File: src/rtl/sop_pkg.sv
// Shared definitions for the sum-of-products truth-table unit.
// Holds the controller state encoding and the legal range of the
// function-input count N.
package sop_pkg;

    // Controller states. busy is derived as (state != IDLE).
    typedef enum logic [1:0] {
        IDLE  = 2'd0,
        LOAD  = 2'd1,
        SWEEP = 2'd2,
        DONE  = 2'd3
    } sop_state_t;

    // Supported number of function inputs.
    localparam int N_MIN = 2;
    localparam int N_MAX = 6;

endpackage

File: src/rtl/sop_tt_reg.sv
// Truth-table storage for sop_table_unit.
// Holds the 2^N-bit table, the serial load counter and the tt_ready flag.
//
// Ports:
//   clk, rst   : clock, synchronous active-high reset (clears table, count, tt_ready)
//   wr_en      : write wr_bit into the table this cycle
//   wr_first   : this write starts a new load (index 0, clears tt_ready)
//   wr_bit     : serial table bit
//   rd_addr    : combinational read address
//   rd_bit     : tt[rd_addr]
//   tt_ready   : a complete table has been loaded
//   wr_last    : the current write stores the final bit (index 2^N-1)
module sop_tt_reg #(
    parameter int N = 4
) (
    input  logic         clk,
    input  logic         rst,
    input  logic         wr_en,
    input  logic         wr_first,
    input  logic         wr_bit,
    input  logic [N-1:0] rd_addr,
    output logic         rd_bit,
    output logic         tt_ready,
    output logic         wr_last
);

    localparam int TT = 1 << N;
    localparam logic [N-1:0] LAST_IDX = {N{1'b1}};

    logic [TT-1:0] tt_bits;
    logic [N-1:0]  cnt;
    logic [N-1:0]  wr_idx;

    // A fresh load always restarts at minterm 0 regardless of the old count.
    assign wr_idx  = wr_first ? '0 : cnt;
    assign wr_last = wr_en && !wr_first && (cnt == LAST_IDX);
    assign rd_bit  = tt_bits[rd_addr];

    // The count wraps to 0 after the last bit; tt_ready alone marks completeness.
    always_ff @(posedge clk) begin
        if (rst) begin
            tt_bits  <= '0;
            cnt      <= '0;
            tt_ready <= 1'b0;
        end else if (wr_en) begin
            tt_bits[wr_idx] <= wr_bit;
            cnt             <= wr_idx + N'(1);
            if (wr_first)
                tt_ready <= 1'b0;
            else if (cnt == LAST_IDX)
                tt_ready <= 1'b1;
        end
    end

endmodule

File: src/rtl/sop_table_unit.sv
// Truth-table driven boolean function unit.
// A 2^N-bit table is loaded serially (minterm 0 first). Once loaded, the
// unit answers single evaluations s = tt[x] with one cycle of latency, or
// sweeps all 2^N combinations one per cycle while counting true minterms.
//
// Ports:
//   clk, rst     : clock, synchronous active-high reset
//   load_en      : load_bit is valid this cycle
//   load_bit     : serial table bit
//   start        : request a full sweep
//   eval_en      : request evaluation of x
//   x            : input vector, x[N-1] is the MSB variable
//   s            : registered function output (holds outside valid cycles)
//   s_valid      : s is a single-evaluation result
//   sweep_valid  : s/sweep_idx hold a sweep entry
//   sweep_idx    : combination producing s during a sweep
//   ones_cnt     : true-minterm count of the current/last sweep
//   done         : one-cycle pulse after the last sweep entry
//   tt_ready     : complete table loaded
//   busy         : state is LOAD, SWEEP or DONE
//
// Handshake: there is no back-pressure. A request (load_en, start, eval_en)
// is accepted only in the state that can act on it and otherwise dropped;
// each output valid (s_valid, sweep_valid, done) is high for exactly one
// cycle per result and the consumer must take it in that cycle.
module sop_table_unit
    import sop_pkg::*;
#(
    parameter int N = 4
) (
    input  logic         clk,
    input  logic         rst,
    input  logic         load_en,
    input  logic         load_bit,
    input  logic         start,
    input  logic         eval_en,
    input  logic [N-1:0] x,
    output logic         s,
    output logic         s_valid,
    output logic         sweep_valid,
    output logic [N-1:0] sweep_idx,
    output logic [N:0]   ones_cnt,
    output logic         done,
    output logic         tt_ready,
    output logic         busy
);

    localparam logic [N-1:0] LAST_IDX = {N{1'b1}};

    sop_state_t   state, state_next;
    logic         s_next, s_valid_next, sweep_valid_next, done_next;
    logic [N-1:0] sweep_idx_next;
    logic [N:0]   ones_next;

    logic         wr_en, wr_first, wr_last;
    logic [N-1:0] rd_addr;
    logic         rd_bit;

    assign busy     = (state != IDLE);
    assign wr_en    = load_en && ((state == IDLE) || (state == LOAD));
    assign wr_first = (state == IDLE);

    sop_tt_reg #(.N(N)) u_tt (
        .clk      (clk),
        .rst      (rst),
        .wr_en    (wr_en),
        .wr_first (wr_first),
        .wr_bit   (load_bit),
        .rd_addr  (rd_addr),
        .rd_bit   (rd_bit),
        .tt_ready (tt_ready),
        .wr_last  (wr_last)
    );

    // Outputs are registered, so the read looks one entry ahead: entry 0 is
    // fetched in the cycle start is accepted, entry k+1 while entry k shows.
    always_comb begin
        rd_addr = x;
        if (state == SWEEP)
            rd_addr = sweep_idx + N'(1);
        else if (start)
            rd_addr = '0;
    end

    always_comb begin
        state_next       = state;
        s_next           = s;
        s_valid_next     = 1'b0;
        sweep_valid_next = 1'b0;
        sweep_idx_next   = sweep_idx;
        ones_next        = ones_cnt;
        done_next        = 1'b0;
        case (state)
            IDLE: begin
                if (load_en) begin
                    state_next = LOAD;
                end else if (start && tt_ready) begin
                    state_next       = SWEEP;
                    sweep_valid_next = 1'b1;
                    sweep_idx_next   = '0;
                    s_next           = rd_bit;
                    ones_next        = {N'(0), rd_bit};
                end else if (eval_en && tt_ready) begin
                    s_next       = rd_bit;
                    s_valid_next = 1'b1;
                end
            end
            LOAD: begin
                if (wr_last)
                    state_next = IDLE;
            end
            SWEEP: begin
                if (sweep_idx == LAST_IDX) begin
                    state_next = DONE;
                    done_next  = 1'b1;
                end else begin
                    sweep_valid_next = 1'b1;
                    sweep_idx_next   = sweep_idx + N'(1);
                    s_next           = rd_bit;
                    ones_next        = ones_cnt + {N'(0), rd_bit};
                end
            end
            DONE: begin
                state_next = IDLE;
            end
            default: begin
                state_next = IDLE;
            end
        endcase
    end

    always_ff @(posedge clk) begin
        if (rst) begin
            state       <= IDLE;
            s           <= 1'b0;
            s_valid     <= 1'b0;
            sweep_valid <= 1'b0;
            sweep_idx   <= '0;
            ones_cnt    <= '0;
            done        <= 1'b0;
        end else begin
            state       <= state_next;
            s           <= s_next;
            s_valid     <= s_valid_next;
            sweep_valid <= sweep_valid_next;
            sweep_idx   <= sweep_idx_next;
            ones_cnt    <= ones_next;
            done        <= done_next;
        end
    end

endmodule

File: config.mk
export PLATFORM = asap7
export DESIGN_NAME = sop_table_unit
export DESIGN_NICKNAME = d
export VERILOG_FILES = /design/src/rtl/sop_pkg.sv /design/src/rtl/sop_tt_reg.sv /design/src/rtl/sop_table_unit.sv
export SDC_FILE = /design/constraint.sdc
export NUM_CORES = 1
export LEC_CHECK = 0
export BUFFER_PORTS_ARGS = -buffer_cell BUFx2_ASAP7_75t_R
export CORE_MARGIN = 1
export CORE_UTILIZATION = 60
export CORNER = WC
export CTS_CLUSTER_SIZE = 40
export DETAILED_ROUTE_END_ITERATION = 6
export PLACE_DENSITY = 0.91
export REMOVE_ABC_BUFFERS = 1
export SETUP_SLACK_MARGIN = 2.0
export SYNTH_ARGS = -nofsm -noshare
export SYNTH_HDL_FRONTEND = slang
export SYNTH_SLANG_ARGS = --single-unit
export TNS_END_PERCENT = 30
File: constraint.sdc
# times in ps, capacitances in fF
create_clock -name clk -period 1220 [get_ports clk]
set_input_delay 244 -clock clk [delete_from_list [all_inputs] [get_ports clk]]
set_output_delay 244 -clock clk [all_outputs]
set_load 5 [all_outputs]
==> metrics, run 1 <==
status=finished clean; dominant cells by area after synthesis=DFFHQNx1 35%, NAND2x1 6.0%, OA211x2 5.8%, OA21x2 5.7%, OR3x1 5.5%; top sig layer=M5; share of the synthesized area in the top cell type=0.3455; post-CTS sizing=0; CTS tree=built; max incr delay on CP=147 ps; share of cells above drive strength 1=0.3399; clk sink count=36; Worst-Skew Late Latency=80 ps; Pre-antenna DRT Iters=2; Starting Density=0.6119; crit path cell chain=AND2x2 > INVx1 > BUFx2; Post-Route WL=536 µm; Critical Path RT=976 ps; final hold vios=0; clock-pin slew on the worst setup and hold paths=53 ps; ANT nets after route=0; number of fill cells in the layout=260; Port Buffer Count=24; Hold Slack=roughly 90 ps; delay-heaviest family, CP=flip-flops; Placeable Area=49.66 µm²; CP Max Fanout=10; hpwl dp=418.1 µm; total gr overflow=0; CTS Hold Bufs=0; Ant. Diodes=0; CP Launch Type=register; WL/cell=1.757 µm; most common cell in the synthesized netlist=DFFHQNx1; RR Endpoint=ones_cnt[2]; Final Setup Violations=0; Vert. Die Dim=slightly above 9 µm; Placer Congestion=0.5391; Mapped Avg Cell Area=0.1240 µm²; number of H-tree levels=2; min Tclk post-route=642.1 ps; overall routing resource usage=0.08527; DIE AREA=just over 80 µm²; R2R depth=8; f_max=between 1500 and 2000 MHz; Die W=a little over 9 µm; WL M3=264 µm; Buf/Inv on CP=2; Bufs on Longest Clock Path=2; nets@finish=262; yosys warns=1; Clock Skews=9.711 ps; Seq/Total Area, Yosys=0.3455; critical path capture point type=output port; final worst path period share=0.5263; RSZ-0062 raised after global routing=false; M2 WL=200 µm; largest net degree at the start of global routing=25; slowest cell on the critical path=DFFHQNx1; crit path DAT=398 ps; hold_sp=u_tt.tt_ready; FF-to-FF Start=state[0]; Num CTS Buffers=5; reg2reg setup slack=659 ps; ys flop type=DFFHQNx1; flops & latches, synth=36; worst min-delay path category=reg2reg; Gate Count Post-Synth=245; Setup CP Type=reg2out; first-pass GRT wire length=860 µm; hold path cells=1; Slew Limit Fails=0; register area=about 10 µm²; Root Buffer=BUFx2; Worst Tran Pin Value=230.2 ps; routed vias=2,131; # rows=26; wire length on M4=52 µm; Core Util, Final=0.6509; VDD IR max=498.2 µV; ys async rst share=0; P_leak=between 400 and 500 nW; most frequent cells after synthesis=36 x DFFHQNx1, 22 x INVx1, 21 x NAND2x1, 20 x BUFx2, 19 x OR3x1; Pwr per Cell Area=1535 mW/mm²; drc violations=0; largest area contributor in the netlist=DFFHQNx1; area delta synth->final=6.381%; 1st-iter DRT viols=35; DR vias/cell=6.987; area of the multi-input gates=16.74 µm²; setup tns final=0 ps; Hold Crit Endpoint=u_tt.tt_ready; synthesized cell area=just over 30 µm²; max-cap violation count=0; Setup crit start=state[0]; Unique masters post-synth=26; io pins=25; vias in the first global route=around 1,900; Setup Fix Bufs, Post-CTS=0; Slew headroom=0.2807
cell type report:
class | instances | share of cell area
clock buffer | 7 | 0.01985
clock inverter | 1 | 0.002255
inverter | 24 | 0.03428
multi-input combinational | 161 | 0.5178
sequential | 36 | 0.3248
tap | 52 | 0.04691
timing repair buffer | 24 | 0.05413
stage by stage:
step           setup WS, ps  area, µm²  instances  total power (W)
2_1_floorplan         592.8      28.34        221       0.00003337
6_report              577.9      32.32        305       0.00004963
5_1_grt               563.1      32.32        305       0.00005083
3_5_place_dp          536.8      31.61        297       0.00003476
4_1_cts               578.4      32.32        305       0.00004961
3_3_place_gp          546.6      31.61        297       0.00003468
metal layers:
metal / up-vias / global-route usage
M6: 0 / 0
M2: 1123 / 0.1897
M7: - / 0
M1: 856 / -
M5: 0 / 0.03276
M3: 128 / 0.1698
M4: 24 / 0.02210
kinds of logic after synthesis:
| kind of cell | share of synthesized area |
|---|---|
| compound gates | 0.2673 |
| flops | 0.3455 |
| simple gates | 0.2625 |
| xor+xnor | 0.02111 |
| buf+inv | 0.1036 |
flip-flops by register name, indices dropped and copies added (netlist names):
signal and flops:
ones_cnt 5, sweep_valid 1, u_tt.tt_ready 1, done 1, s 1, state 2
sweep_idx 4, u_tt.cnt 4, u_tt.tt_bits 16, s_valid 1
power breakdown:
group,switching (W),internal (W)
clock,0.00000918,0.00000686
combinational,0.00000302,0.00000216
sequential,0.000000458,0.0000275
how the worst max path moves through the flow:
stage / cells after the start / slack (ps) / endpoint
final: 3 / 578 / busy
after global routing: 3 / 563 / busy
after CTS: 3 / 578 / busy
after detailed placement: 9 / 537 / ones_cnt[2]
after global placement: 9 / 547 / ones_cnt[2]
after floorplan: 8 / 593 / ones_cnt[2]
layout by cell type (no fill, tap or decap), types with 9 or more instances in the layout:
cell / Yosys / final
INVx1: 22 / 22
BUFx2: 20 / 30
OA211x2: 15 / 15
AND3x1: 18 / 18
AO21x1: 11 / 11
OR3x1: 19 / 19
DFFHQNx1: 36 / 36
NAND2x1: 21 / 21
OA21x2: 17 / 17
OR4x1: 9 / 9
worst reg2reg max path, delay by kind of cell (launching register included):
family | cells | stage delay, ps
DFF | 1 | 147
buffers and inverters | 1 | 38
AOI/OAI and AO/OA | 5 | 268
and+or+nand+nor | 2 | 89
(Power assumes the default switching activity.)
==> run 2, diff against run 1 <==
--- a/config.mk
+++ b/config.mk
@@ -7,11 +7,11 @@
 export LEC_CHECK = 0
 export BUFFER_PORTS_ARGS = -buffer_cell BUFx2_ASAP7_75t_R
 export CORE_MARGIN = 1
-export CORE_UTILIZATION = 60
+export CORE_UTILIZATION = 53
 export CORNER = WC
 export CTS_CLUSTER_SIZE = 40
 export DETAILED_ROUTE_END_ITERATION = 6
-export PLACE_DENSITY = 0.91
+export PLACE_DENSITY = 0.86
 export REMOVE_ABC_BUFFERS = 1
 export SETUP_SLACK_MARGIN = 2.0
 export SYNTH_ARGS = -nofsm -noshare
==> constraint.sdc (replaced) <==
# times in ps, capacitances in fF
create_clock -name clk -period 540 [get_ports clk]
set_input_delay 108 -clock clk [delete_from_list [all_inputs] [get_ports clk]]
set_output_delay 108 -clock clk [all_outputs]
set_load 5 [all_outputs]
==> metrics, run 2 (synthesis gave the netlist of run 1 again) <==
status=finished clean; max FFs per register=16; ANT nets after route=0; io pins=25; DIE AREA=between 90 and 100 µm²; area of the multi-input gates=16.74 µm²; Buf/Inv on CP=4; Final Setup Violations=0; Post-Layout Cell Count=315; drc violations=0; Clock Skews=between 8 and 9 ps; CP Max Fanout=8; slowest cell on the critical path=DFFHQNx1; Placer Congestion=0.5425; Critical Path RT=432 ps; routed vias=~2,200; Setup CP Type=reg2out; largest net degree at the start of global routing=23; Ant. Diodes=0; nets@finish=270; vias in the first global route=1,934; P_leak=416.2 nW; Slew Limit Fails=0; # rows=27; Crit path top cell by count=BUFx2; final worst path period share=0.9652; critical path capture point type=output port; worst min-delay path category=in2reg; 1st-iter DRT viols=34; total gr overflow=0; CP Launch Type=register; RSZ-0062 raised after global routing=true; Worst Tran Pin Value=212.9 ps; Power Total=0.0001092 W; most frequent cells in the layout=38 x BUFx2, 36 x DFFHQNx1, 22 x INVx1; number of fill cells in the layout=286; Root Buffer=BUFx2; register area=10.50 µm²; post-route cell area=32.95 µm²; Hold Slack=61.68 ps; Starting Density=0.5553; post-CTS sizing=0; placed cells=about 300; first-pass GRT wire length=approximately 900 µm; Pwr per Cell Area=3313 mW/mm²; Vert. Die Dim=9.571 µm; share of cells above drive strength 1=0.3602; Die W=9.571 µm; Worst-Skew Late Latency=79 ps; clk sink count=36; Biggest register=u_tt.tt_bits; max-cap violation count=0; CTS tree=built; hpwl dp=419 µm; VDD IR max=815.4 µV; Top Registers=u_tt.tt_bits (16), ones_cnt (5); crit path cell chain=BUFx2 > AND2x2 > BUFx2 > INVx1 > BUFx2; Slew headroom=0.3348; f_max=1919 MHz; setup tns final=0 ps; most common cell after layout, fill and taps aside=BUFx2; number of H-tree levels=2; WL/cell=1.768 µm; DR vias/cell=6.870; clock-pin slew on the worst setup and hold paths=around 52 ps; final hold vios=0; Placeable Area=54.72 µm²; area delta synth->final=8.444%; overall routing resource usage=0.07823; min Tclk post-route=between 500 and 600 ps; max incr delay on CP=101 ps; Bufs on Longest Clock Path=2; Num CTS Buffers=5; Port Buffer Count=24; Pre-antenna DRT Iters=2; crit path DAT=about 410 ps; Post-Route WL=557 µm; delay-heaviest family, CP=buffers and inverters; dpl cell area=~32 µm²
run 2: timing repair:
action,CTS,global route
hold buffers,0,0
setup buffers,0,1
setup endpoints to repair,0,4
run 2: report_power, final:
group / internal [W] / leakage, nW / switching (W)
clock network: 0.0000128 / 8.49 / 0.0000200
logic: 0.00000559 / 316 / 0.00000730
registers: 0.0000622 / 91.4 / 0.000000802
total: 0.0000806 / 416 / 0.0000281
run 2: final cells by class:
cell class,instances,share of cell area
timing repair buffer,32,0.07301
multi-input combinational,161,0.5080
clock buffer,8,0.01903
tap,54,0.04779
inverter,24,0.03363
sequential,36,0.3186
run 2: stage by stage:
step	setup WS (ps)	util
floorplan	32.55	-
global placement	17.10	0.5881
detailed placement	5.757	0.5881
CTS	16.69	0.5995
global route	1.500	0.6022
finish	18.77	0.6022
run 2: layer usage:
| metal | GRT usage | routed length (µm) | share of wire |
|---|---|---|---|
| M2 | 0.1805 | 213 | 0.38 |
| M3 | 0.1499 | 273 | 0.49 |
| M4 | 0.02756 | 54 | 0.097 |
| M5 | 0.02255 | 15 | 0.027 |
| M6 | 0 | 0 | 0 |
| M7 | 0 | 0 | 0 |
run 2: final timing paths:
check,start,endpoint,slack [ps],cells past startpoint
hold reg to reg,u_tt.tt_ready,u_tt.tt_ready,88,1
setup / recovery,state[1],busy,19,5
hold / removal,rst,u_tt.cnt[1],62,2
setup reg to reg,state[1],ones_cnt[3],20,9
==> run 3, diff against run 2 <==
--- a/config.mk
+++ b/config.mk
@@ -7,11 +7,12 @@
 export LEC_CHECK = 0
 export BUFFER_PORTS_ARGS = -buffer_cell BUFx2_ASAP7_75t_R
 export CORE_MARGIN = 1
-export CORE_UTILIZATION = 53
+export CORE_UTILIZATION = 55
 export CORNER = WC
+export CTS_BUF_LIST = BUFx2_ASAP7_75t_R
 export CTS_CLUSTER_SIZE = 40
 export DETAILED_ROUTE_END_ITERATION = 6
-export PLACE_DENSITY = 0.86
+export PLACE_DENSITY = 0.88
 export REMOVE_ABC_BUFFERS = 1
 export SETUP_SLACK_MARGIN = 2.0
 export SYNTH_ARGS = -nofsm -noshare
==> metrics, run 3 (synthesis gave the netlist of run 1 again) <==
status=finished clean; max FFs per register=16; area delta synth->final=9.212%; f_max=1916 MHz; hpwl dp=425.3 µm; part of the power in registers=0.590; Crit path top cell by count=AND3x1; Starting Density=0.5634; critical path capture point type=register; Pwr per Cell Area=3219 mW/mm²; Final Setup Violations=0; final worst path period share=0.9667; crit path DAT=579 ps; Logic pwr share=0.125; WL/cell=1.712 µm; register area=10.50 µm²; routed vias=2,183; P_leak=~420 nW; Placer Congestion=0.5198; final hold vios=0; Die W=9.432 µm; wire length on M4=46 µm; max-cap violation count=0; drc violations=0; slowest cell on the critical path=DFFHQNx1; Num CTS Buffers=5; post-CTS sizing=0; Worst Tran Pin Value=235.8 ps; M2 WL=roughly 220 µm; Critical Path RT=596 ps; CP Launch Type=register; io pins=25; Clk pwr share=0.285; Vert. Die Dim=9.432 µm; crit path cell chain=BUFx6f > AND3x1 > NOR2x2 > AOI211x1 > OA33x2 > AND3x1 > AO31x2 > AND3x1; # rows=27; clk sink count=36; Clock Skews=6.737 ps; Pre-antenna DRT Iters=3; setup tns final=0 ps; internal power=just under 0.00008 W; most common cell after layout, fill and taps aside=BUFx2; max incr delay on CP=101 ps; number of H-tree levels=2; CP Max Fanout=11; Slew headroom=0.2631; Root Buffer=BUFx2; total gr overflow=0; switching pwr=0.00002793 W; placed cells=308; overall routing resource usage=0.07846; first-pass GRT wire length=just under 900 µm; Post-Layout Cell Count=approximately 320; WL M3=265 µm; area of the multi-input gates=16.74 µm²; dpl cell area=32.32 µm²; most frequent cells in the layout=42 x BUFx2, 36 x DFFHQNx1, 22 x INVx1; Ant. Diodes=0; RSZ-0062 raised after global routing=false; DIE AREA=approximately 89 µm²; min Tclk post-route=522.0 ps; worst min-delay path category=in2reg; share of cells above drive strength 1=0.3698; Biggest register=u_tt.tt_bits; largest net degree at the start of global routing=25; VDD IR max=862.7 µV; Worst-Skew Late Latency=78 ps; Placeable Area=53.93 µm²; Post-Route WL=about 550 µm; vias in the first global route=1,948; nets@finish=274; number of fill cells in the layout=280; Slew Limit Fails=0; Port Buffer Count=24; Top Registers=u_tt.tt_bits (16), ones_cnt (5); Setup CP Type=reg2reg; DR vias/cell=6.843; clock-pin slew on the worst setup and hold paths=51 ps; 1st-iter DRT viols=46; CTS tree=built; ANT nets after route=0; sw frac=0.2614; post-route cell area=33.18 µm²; Bufs on Longest Clock Path=2
[run 3: changes by cell type in the layout (fill, tap and decap cells not counted), sizes merged]
cell and delta:
BUF +3, INV +1
[run 3: area by class of cell]
type	instances	share of cell area
sequential	36	0.3163
multi-input combinational	161	0.5044
inverter	24	0.03339
clock inverter	1	0.001757
clock buffer	7	0.01538
tap	54	0.04745
timing repair buffer	36	0.08128
[run 3: final timing paths]
path | cells after the start | slack (ps) | to | start
max | 8 | 18 | ones_cnt[4] | state[0]
min | 2 | 64 | sweep_idx[3] | rst
max reg2reg | 8 | 18 | ones_cnt[4] | state[0]
min reg2reg | 1 | 90 | u_tt.tt_ready | u_tt.tt_ready
[run 3: per-stage QoR]
stage	power, W	setup slack [ps]	hold slack, ps	util
CTS	0.0001065	2.265	62.26	0.6112
detailed placement	0.00007857	7.099	89.24	0.5994
global placement	0.00007841	17.49	87.72	0.5994
finish	0.0001068	17.97	63.77	0.6153
global route	0.0001094	2.508	59.64	0.6153
floorplan	0.00007495	32.55	84.06	-
[run 3: power groups by stage]
stage	sequential, W	combinational [W]	clock [W]
finish	0.0000630	0.0000134	0.0000304
detailed placement	0.0000658	0.0000127	0
floorplan	0.0000659	0.00000907	0
CTS	0.0000631	0.0000129	0.0000305
global route	0.0000631	0.0000140	0.0000323
global placement	0.0000658	0.0000126	0
[run 3: what timing repair did]
| action | in CTS | in global routing |
|---|---|---|
| hold buffers | 0 | 0 |
| setup endpoints to repair | 1 | 4 |
| pin swaps | 0 | 0 |
| setup buffers | 1 | 2 |
[run 3: worst max-delay path, delay by kind of cell, from the launching register on]
kind / cells / cell delay [ps]
buffers and inverters: 1 / 37
and+or+nand+nor: 4 / 244
AOI/OAI and AO/OA: 3 / 116
DFF: 1 / 101
[run 3: routing by layer]
metal  vias to the layer above  GRT usage  share of wire
M4                          20    0.02313          0.084
M1                         880          -              -
M6                           0          0              0
M5                           0    0.03093          0.029
M2                        1172     0.1755           0.40
M3                         111     0.1523           0.49
M7                           -          0              0
